## src/rtl/fpa_pkg.sv

```systemverilog
// Shared constants and types for the fpa_pack normalize/round/pack back end.
// Optional flags output is controlled by FPA_PACK_FLAGS_EN (see fpa_pack.sv).
package fpa_pkg;

    localparam int EXP_W  = 8;
    localparam int FRAC_W = 23;
    localparam int MAN_W  = FRAC_W + 5;
    localparam int WORD_W = 1 + EXP_W + FRAC_W;

    // Two spare bits let the working exponent exceed 255 before saturation.
    localparam int EXP_IW = EXP_W + 2;

    localparam int CARRY_BIT  = MAN_W - 1;
    localparam int HIDDEN_BIT = MAN_W - 2;
    localparam int GUARD_BIT  = 2;
    localparam int EXP_MAX    = (1 << EXP_W) - 1;

    localparam int FLAG_OVF  = 3;
    localparam int FLAG_UNF  = 2;
    localparam int FLAG_INX  = 1;
    localparam int FLAG_ZERO = 0;

    typedef enum logic [1:0] {
        IDLE  = 2'd0,
        NORM  = 2'd1,
        ROUND = 2'd2,
        DONE  = 2'd3
    } state_t;

endpackage

```

## src/rtl/fpa_pack_if.sv

```systemverilog
// Handshake bundle between the fpa result producer and fpa_pack.
// The flags field exists only when FPA_PACK_FLAGS_EN is defined.
interface fpa_pack_if;
    import fpa_pkg::*;

    logic                in_valid;
    logic                in_ready;
    logic                in_sign;
    logic [EXP_W-1:0]    in_exp;
    logic [MAN_W-1:0]    in_mantis;

    logic                out_valid;
    logic                out_ready;
    logic [WORD_W-1:0]   out_word;
`ifdef FPA_PACK_FLAGS_EN
    logic [3:0]          flags;

    modport master (
        output in_valid, in_sign, in_exp, in_mantis, out_ready,
        input  in_ready, out_valid, out_word, flags
    );

    modport slave (
        input  in_valid, in_sign, in_exp, in_mantis, out_ready,
        output in_ready, out_valid, out_word, flags
    );
`else
    modport master (
        output in_valid, in_sign, in_exp, in_mantis, out_ready,
        input  in_ready, out_valid, out_word
    );

    modport slave (
        input  in_valid, in_sign, in_exp, in_mantis, out_ready,
        output in_ready, out_valid, out_word
    );
`endif

endinterface

```

## src/rtl/fpa_round.sv

```systemverilog
// Combinational round-to-nearest-even plus exponent adjust and IEEE packing.
// Exposes status flags only when FPA_PACK_FLAGS_EN is defined.
module fpa_round
    import fpa_pkg::*;
(
    input  logic                  sign,
    input  logic [EXP_IW-1:0]     exp,
    input  logic [HIDDEN_BIT:0]   mantis,
    output logic [WORD_W-1:0]     word
`ifdef FPA_PACK_FLAGS_EN
    ,
    output logic [3:0]            flags
`endif
);

    function automatic logic rne_inc(input logic lsb, input logic g,
                                     input logic r, input logic s);
        return g & (r | s | lsb);
    endfunction

    logic                 inc;
    logic [FRAC_W+1:0]    sum;
    logic [FRAC_W:0]      sig;
    logic [EXP_IW-1:0]    exp_r;
    logic                 ovf;
    logic [EXP_W-1:0]     exp_field;

    always_comb begin
        inc       = rne_inc(mantis[GUARD_BIT+1], mantis[GUARD_BIT],
                            mantis[GUARD_BIT-1], mantis[GUARD_BIT-2]);
        sum       = {1'b0, mantis[HIDDEN_BIT:GUARD_BIT+1]} + {{(FRAC_W+1){1'b0}}, inc};
        sig       = sum[FRAC_W:0];
        exp_r     = exp;
        // Rounding all-ones up carries out: renormalize by one place.
        if (sum[FRAC_W+1]) begin
            sig   = sum[FRAC_W+1:1];
            exp_r = exp + EXP_IW'(1);
        end
        ovf       = (exp_r >= EXP_IW'(EXP_MAX));
        exp_field = sig[FRAC_W] ? exp_r[EXP_W-1:0] : '0;
        if (ovf) begin
            word = {sign, {EXP_W{1'b1}}, {FRAC_W{1'b0}}};
        end else begin
            word = {sign, exp_field, sig[FRAC_W-1:0]};
        end
    end

`ifdef FPA_PACK_FLAGS_EN
    // Bits lost by the single right shift are already folded into the sticky bit.
    logic inexact;

    always_comb begin
        inexact            = |mantis[GUARD_BIT:0];
        flags              = '0;
        flags[FLAG_OVF]    = ovf;
        flags[FLAG_INX]    = inexact;
        flags[FLAG_UNF]    = (word[WORD_W-2 -: EXP_W] == '0) && inexact;
        flags[FLAG_ZERO]   = (word[WORD_W-2:0] == '0);
    end
`endif

endmodule

```

## src/rtl/fpa_pack.sv

```systemverilog
// Iterative normalizer (one shift per cycle) feeding an RNE rounder and packer.
// Define FPA_PACK_FLAGS_EN to add {overflow, underflow, inexact, zero} flags.
module fpa_pack
    import fpa_pkg::*;
(
    input  logic       clk,
    input  logic       rst,
    fpa_pack_if.slave  bus
);

    state_t               state_q;
    state_t               state_d;

    logic                 sign_q;
    logic [EXP_IW-1:0]    exp_q;
    logic [MAN_W-1:0]     man_q;
    logic [WORD_W-1:0]    word_q;
    logic [WORD_W-1:0]    rnd_word;

    logic                 accept;
    logic                 shift_r;
    logic                 shift_l;

`ifdef FPA_PACK_FLAGS_EN
    logic [3:0]           flags_q;
    logic [3:0]           rnd_flags;
`endif

    // Next-state and one normalize action per NORM cycle, in priority order.
    always_comb begin
        state_d = state_q;
        accept  = 1'b0;
        shift_r = 1'b0;
        shift_l = 1'b0;
        case (state_q)
            IDLE: begin
                if (bus.in_valid) begin
                    accept  = 1'b1;
                    state_d = NORM;
                end
            end
            NORM: begin
                if (man_q == '0) begin
                    state_d = ROUND;
                end else if (man_q[CARRY_BIT]) begin
                    shift_r = 1'b1;
                end else if (!man_q[HIDDEN_BIT] && (exp_q > EXP_IW'(1))) begin
                    shift_l = 1'b1;
                end else begin
                    state_d = ROUND;
                end
            end
            ROUND: begin
                state_d = DONE;
            end
            DONE: begin
                if (bus.out_ready) begin
                    state_d = IDLE;
                end
            end
            default: begin
                state_d = IDLE;
            end
        endcase
    end

    always_ff @(posedge clk) begin
        if (rst) begin
            state_q <= IDLE;
            word_q  <= '0;
`ifdef FPA_PACK_FLAGS_EN
            flags_q <= '0;
`endif
        end else begin
            state_q <= state_d;
            if (state_q == ROUND) begin
                word_q  <= rnd_word;
`ifdef FPA_PACK_FLAGS_EN
                flags_q <= rnd_flags;
`endif
            end
        end
    end

    // Operand registers; a zero exponent is treated as the subnormal exponent 1.
    always_ff @(posedge clk) begin
        if (accept) begin
            sign_q <= bus.in_sign;
            exp_q  <= (bus.in_exp == '0) ? EXP_IW'(1) : EXP_IW'(bus.in_exp);
            man_q  <= bus.in_mantis;
        end else if (shift_r) begin
            man_q  <= {1'b0, man_q[MAN_W-1:2], man_q[1] | man_q[0]};
            exp_q  <= exp_q + EXP_IW'(1);
        end else if (shift_l) begin
            man_q  <= {man_q[MAN_W-2:0], 1'b0};
            exp_q  <= exp_q - EXP_IW'(1);
        end
    end

    fpa_round u_round (
        .sign   (sign_q),
        .exp    (exp_q),
        .mantis (man_q[HIDDEN_BIT:0]),
        .word   (rnd_word)
`ifdef FPA_PACK_FLAGS_EN
        ,
        .flags  (rnd_flags)
`endif
    );

    assign bus.in_ready  = (state_q == IDLE);
    assign bus.out_valid = (state_q == DONE);
    assign bus.out_word  = word_q;
`ifdef FPA_PACK_FLAGS_EN
    assign bus.flags     = flags_q;
`endif

endmodule

```

## src/flat_wrapper.sv

```systemverilog
// flat-port wrapper written by rule: the top's interface ports become plain ports
module fpa_pack_flat import fpa_pkg::*;
  (clk, rst, bus_in_valid, bus_in_sign, bus_in_exp, bus_in_mantis, bus_out_ready, bus_in_ready, bus_out_valid, bus_out_word);
  fpa_pack_if bus_i ();
  input  logic clk;
  input  logic rst;
  input wire logic [$bits(bus_i.in_valid)-1:0] bus_in_valid;
  input wire logic [$bits(bus_i.in_sign)-1:0] bus_in_sign;
  input wire logic [$bits(bus_i.in_exp)-1:0] bus_in_exp;
  input wire logic [$bits(bus_i.in_mantis)-1:0] bus_in_mantis;
  input wire logic [$bits(bus_i.out_ready)-1:0] bus_out_ready;
  output wire logic [$bits(bus_i.in_ready)-1:0] bus_in_ready;
  output wire logic [$bits(bus_i.out_valid)-1:0] bus_out_valid;
  output wire logic [$bits(bus_i.out_word)-1:0] bus_out_word;
  assign bus_i.in_valid = bus_in_valid;
  assign bus_i.in_sign = bus_in_sign;
  assign bus_i.in_exp = bus_in_exp;
  assign bus_i.in_mantis = bus_in_mantis;
  assign bus_i.out_ready = bus_out_ready;
  assign bus_in_ready = bus_i.in_ready;
  assign bus_out_valid = bus_i.out_valid;
  assign bus_out_word = bus_i.out_word;
  fpa_pack u_core (.clk(clk), .rst(rst), .bus(bus_i));
endmodule
```

## config.mk

```make
export PLATFORM = asap7
export DESIGN_NAME = fpa_pack_flat
export DESIGN_NICKNAME = d
export VERILOG_FILES = /design/src/rtl/fpa_pkg.sv /design/src/rtl/fpa_pack_if.sv /design/src/rtl/fpa_round.sv /design/src/rtl/fpa_pack.sv /design/src/flat_wrapper.sv
export SDC_FILE = /design/constraint.sdc
export NUM_CORES = 1
export LEC_CHECK = 0
export BUFFER_PORTS_ARGS = -buffer_cell BUFx4_ASAP7_75t_R
export CORE_MARGIN = 2
export CORE_UTILIZATION = 35
export CORNER = BC
export CTS_CLUSTER_DIAMETER = 40
export DETAILED_ROUTE_END_ITERATION = 10
export GPL_TIMING_DRIVEN = 1
export PLACE_DENSITY = 0.68
export SLEW_MARGIN = 20
export SYNTH_ARGS = -nofsm -noshare
export SYNTH_HDL_FRONTEND = slang
export SYNTH_SLANG_ARGS = --single-unit
```

## constraint.sdc

```tcl
# times in ps, capacitances in fF
create_clock -name clk -period 260 [get_ports clk]
set_input_delay 52 -clock clk [delete_from_list [all_inputs] [get_ports clk]]
set_output_delay 52 -clock clk [all_outputs]
set_load 3 [all_outputs]
```

==> results of run 1 <==
==> routing by layer <==
metal,global-route usage,wire (um),vias up
M1,-,-,2170
M7,0,0,-
M3,0.111,743,239
M4,0.0203,149,57
M2,0.130,627,2860
M5,0.0202,69,0
M6,0,0,0
==> layout by cell type (no fill, tap or decap), types with 19 or more instances in the layout <==
cell	n
NAND2x1	46
BUFx3	48
OR2x2	31
DFFHQNx1	73
XNOR2x2	22
OR3x1	21
OA211x2	37
AO22x1	19
AND2x2	33
AND4x1	28
OA31x2	26
BUFx4	83
INVx1	75
==> final timing paths <==
path,end,slack [ps],depth (start not counted)
setup / recovery,u_core.bus.out_word[24],5,8
hold reg to reg,u_core.bus.out_word[28],43,1
hold / removal,u_core.state_q[0],20,2
setup reg to reg,u_core.bus.out_word[24],5,8
==> flip-flops by register name, indices dropped and copies added (netlist names) <==
register	count
u_core.state_q	2
u_core.sign_q	1
u_core.bus.out_word	32
u_core.exp_q	10
u_core.man_q	28
==> per-stage QoR <==
step           area (um2)  instances
2_1_floorplan        71.1        567
3_3_place_gp         82.7        747
3_5_place_dp         82.7        747
4_1_cts              85.0        763
5_1_grt              85.0        763
6_report             85.0        763
==> final cells by class <==
type | count | area (um2)
Clock buffer | 12 | 2.03
Clock inverter | 4 | 0.321
Fill cell | 954 | 114
Inverter | 75 | 3.28
Multi-Input combinational cell | 367 | 42.5
Sequential cell | 73 | 21.3
Tap cell | 104 | 3.03
Timing Repair Buffer | 128 | 12.6
==> kinds of logic after synthesis <==
| kind of cell | count (synthesis) |
|---|---|
| XOR/XNOR | 22 |
| flip-flops | 73 |
| AND/OR/NAND/NOR | 205 |
| buffers and inverters | 127 |
| AO/OA/AOI/OAI | 140 |
==> report_power, final <==
part           switching (mW)  internal, mW  total, mW
logic                   0.700         0.802       1.50
clock network           0.168         0.219      0.388
registers               0.105         0.695      0.801
total                   0.974          1.72       2.69
==> results.json, run 1 <==
{
  "min-delay-start": "rst",
  "ios": 75,
  "synth_area_leader_cell": "DFFHQNx1",
  "finalCritPeriodShare": 0.982,
  "peakVddDrop_v": 0.00570,
  "grt_first_pass_wirelength_um": 2470,
  "cp_num_buf_inv": 2,
  "synth_most_common_cell": "INVx1",
  "cts_resized": 0,
  "finalHoldViolations": 0,
  "p_per_area_nw_per_um2": 31600,
  "power.total_mw": 2.69,
  "fmax_mhz": 3920,
  "ys_ff_latch": 73,
  "grt-ovfl-total": 0,
  "synthAdderAreaFrac": 0,
  "clk_pin_slew_ps": 20,
  "initial_core_util": 0.357,
  "worstPathRequired_ps": 295,
  "drive_gt1_frac": 0.463,
  "path_cells": "OR4x1 -> OR5x1 -> BUFx6f -> OR3x1 -> XNOR2x2 -> OR5x1 -> BUFx3 -> AOI221x1",
  "first_iter_violations": 167,
  "avgSynthCellArea_um2": 0.125,
  "clockRootBuffer": "BUFx4",
  "synth_xor_area_frac": 0.0497,
  "hpwl_um": 1280,
  "setup_violations": 0,
  "synth_comb_area_leader": "compound AO/OA/AOI/OAI gates",
  "r2r_start": "u_core.man_q[20]",
  "timing.hold.ws_ps": 20.4,
  "critical_path.top_delay_family": "simple AND/OR/NAND/NOR gates",
  "dr_total_vias": 5326,
  "synth_area_um2": 71.0,
  "die-area_um2": 333,
  "cts_tree": "done",
  "min_period_ps": 255,
  "first_global_vias": 5012,
  "die_h_um": 18.2,
  "endpoint_kind": "register",
  "crit_start": "u_core.man_q[20]",
  "utilization": 0.428,
  "port_buffers": 74,
  "ys_seq_area_frac": 0.300,
  "synthSimpleGateAreaFrac": 0.268,
  "worstMarginPinSlew_ps": 72.5,
  "wirelength_um": 1590,
  "ys_types": 32,
  "gp_congestion": 0.541,
  "grt_max_degree": 35,
  "remaining_drc_errors": 0,
  "synth_commonest_cells": "INVx1 (75), DFFHQNx1 (73), BUFx2 (46), NAND2x1 (46), OA211x2 (37)",
  "crit_slowest_cell": "DFFHQNx1",
  "postCtsHoldBufs": 0,
  "synth-compound-area-share": 0.281,
  "clk_latency_ps": 49,
  "ys_dominant_reg_cell": "DFFHQNx1",
  "cp_slowest_stage_delay_ps": 40,
  "tns_ps": 0,
  "crit_top_cell": "OR5x1",
  "drv_cap": 0,
  "p_leak_nw": 55.3,
  "cts_buffers": 9,
  "dieWidth_um": 18.2,
  "routedWlPerCell_um": 2.08,
  "netlist.area_leader.share": 0.300,
  "cts_setup_buffers": 0,
  "cts_num_sinks": 73,
  "antenna_left": 0,
  "finClkSkew_ps": 3.87,
  "worst_slack_ps": 4.72,
  "yosys_warnings": 1,
  "synth_cells": 567,
  "core_area_um2": 199,
  "crit_type": "register to register",
  "ys_top_cells_by_area": "DFFHQNx1 (30%), OA31x2 (8.0%), OA211x2 (6.1%)",
  "h-tree-depth": 3,
  "startpoint_type": "register",
  "clk_path_buf_depth": 2,
  "min_path_type": "input pin to register",
  "viasPerCell": 6.98,
  "drv_slew": 0,
  "outcome": "complete, no violations",
  "area_growth_pct": 19.8,
  "drtPass1Iterations": 3,
  "ys_async_sr_fraction": 0,
  "track_usage": 0.0576,
  "fin_nets": 695,
  "post-place-ws_ps": 2.60,
  "n_antenna_cell": 0,
  "cp.arrival_ps": 291,
  "num_rows": 52,
  "synth_nets": 608,
  "crit_fanout": 12,
  "slew-limit-headroom": 0.774,
  "rsz0062_at_grt": "true"
}
Power figures use the tool's default switching activity.
==> run 2, diff against run 1 <==
- CAP_MARGIN: default -> 25
- CORE_UTILIZATION: 35 -> 36
- PLACE_DENSITY: 0.68 -> 0.69
==> run 2 against run 1 <==
  * Sequential share of layout area is essentially flat
  * Sequential cell count is the same
  * Hold slack gained 0.54 ps
  * Critical endpoint unchanged
  * Worst setup slack lost 0.42 ps
  * Maximum frequency shrank 0.16%
  * Core utilization grew 1.3 points
  * Die area shrank 2.2%
  * Wire length shrank 0.82%
  * Sequential power shrank 0.5%
  * Register-to-register slack is essentially flat
  * Critical path depth is the same
  * First-iteration DRC count grew 29%
==> results.json, run 2 (same netlist as run 1, synthesis figures left out) <==
{
  "power.total_mw": 2.66,
  "finClkSkew_ps": 3.60,
  "grt_max_degree": 35,
  "layout_commonest_cell": "BUFx4",
  "h-tree-depth": 3,
  "dieWidth_um": 18.0,
  "drv_cap": 0,
  "viasPerCell": 7.06,
  "grt-ovfl-total": 0,
  "largest_register_ffs": 32,
  "wl_m4_um": 169,
  "dr_total_vias": 5378,
  "reg2reg_to": "u_core.bus.out_word[24]",
  "p_per_area_nw_per_um2": 31400,
  "gp_congestion": 0.550,
  "cts_resized": 0,
  "min-delay-start": "bus_in_mantis[0]",
  "cp.arrival_ps": 291,
  "area_growth_pct": 19.7,
  "first_global_vias": 4992,
  "endpoint_kind": "register",
  "placed_area_um2": 82.8,
  "antenna_left": 0,
  "crit_type": "register to register",
  "clk_pin_slew_ps": 19,
  "outcome": "complete, no violations",
  "final_cell_mix": "BUFx4 (83), INVx1 (75), DFFHQNx1 (73)",
  "core_area_um2": 193,
  "fin_nets": 696,
  "cts_num_sinks": 73,
  "setup_violations": 0,
  "peakVddDrop_v": 0.00576,
  "cts_tree": "done",
  "fmax_mhz": 3910,
  "holdPathEnd": "u_core.man_q[0]",
  "track_usage": 0.0576,
  "rsz0062_at_grt": "true",
  "rrSetupSlack_ps": 4,
  "drv_slew": 0,
  "routedWlPerCell_um": 2.07,
  "wirelength_um": 1580,
  "min_path_type": "input pin to register",
  "die-area_um2": 325,
  "whs_path_depth": 2,
  "die_h_um": 18.0,
  "rr_worst_depth": 8,
  "p_leak_nw": 55.3,
  "clk_latency_ps": 48,
  "fin_area_um2": 84.9,
  "finalCritPeriodShare": 0.983,
  "crit_fanout": 12,
  "postCtsHoldBufs": 0,
  "remaining_drc_errors": 0,
  "wirelength_m2_um": 607,
  "initial_core_util": 0.368,
  "finalHoldViolations": 0,
  "cts_setup_buffers": 0,
  "utilization": 0.441,
  "wl_m3_um": 733,
  "min_period_ps": 256,
  "clockRootBuffer": "BUFx4",
  "timing.hold.ws_ps": 21.0,
  "slew-limit-headroom": 0.773,
  "num_rows": 51,
  "drtPass1Iterations": 4,
  "hpwl_um": 1290,
  "grt_first_pass_wirelength_um": 2450,
  "r2r_start": "u_core.man_q[20]",
  "first_iter_violations": 216,
  "worstPathRequired_ps": 295,
  "startpoint_type": "register",
  "ios": 75,
  "drive_gt1_frac": 0.464,
  "cts_buffers": 9,
  "port_buffers": 74,
  "n_antenna_cell": 0,
  "clk_path_buf_depth": 2,
  "worstMarginPinSlew_ps": 72.7
}
run 2: cell count changes in the layout (fill, tap and decap cells not counted), sizes merged:
cell  before  now
BUF      140  141
run 2: how the worst max path moves through the flow:
stage	from	endpoint	slack, ps
2_1_floorplan	u_core.man_q[5]	u_core.bus.out_word[10]	-11
3_3_place_gp	u_core.man_q[20]	u_core.bus.out_word[11]	6
3_5_place_dp	u_core.man_q[20]	u_core.bus.out_word[11]	4
5_1_grt	u_core.man_q[3]	u_core.bus.out_word[11]	-0.1
4_1_cts	u_core.man_q[20]	u_core.bus.out_word[11]	5
6_report	u_core.man_q[20]	u_core.bus.out_word[24]	4
run 2: area by class of cell:
class	count	area, um2
flip-flops and latches	73	21.3
clock buffers	12	1.71
multi-input cells	367	42.5
repair buffers	129	12.8
well taps	102	2.97
inverters	75	3.28
fillers	952	108
clock inverters	4	0.365
run 2: worst max-delay path, cell delays in order, from the launching register on:
cell      delay [ps]
DFFHQNx1          40
OR4x1             33
OR5x1             35
BUFx6f            18
OR3x1             23
XNOR2x2           20
OR5x1             36
BUFx3             22
AOI221x1          13
run 2: report_power, final:
part	switching, mW	total, mW	internal (mW)
clock network	0.167	0.346	0.179
registers	0.101	0.797	0.696
logic	0.709	1.52	0.811
total	0.977	2.66	1.69
run 2: stage by stage:
step	setup WS, ps	std cells	TNS (ps)
final	4.30	762	0
after global routing	-0.123	762	-0.240
after CTS	5.35	762	0
after detailed placement	3.79	746	0
after global placement	5.57	746	0
after floorplan	-10.7	567	-218
run 2: per-layer routing:
layer / share of wire / GRT usage / vias to the layer above
M1: - / - / 2172
M2: 0.38 / 0.129 / 2832
M3: 0.46 / 0.112 / 310
M4: 0.11 / 0.0207 / 60
M5: 0.042 / 0.0197 / 4
M6: 0 / 0 / 0
M7: 0 / 0 / -
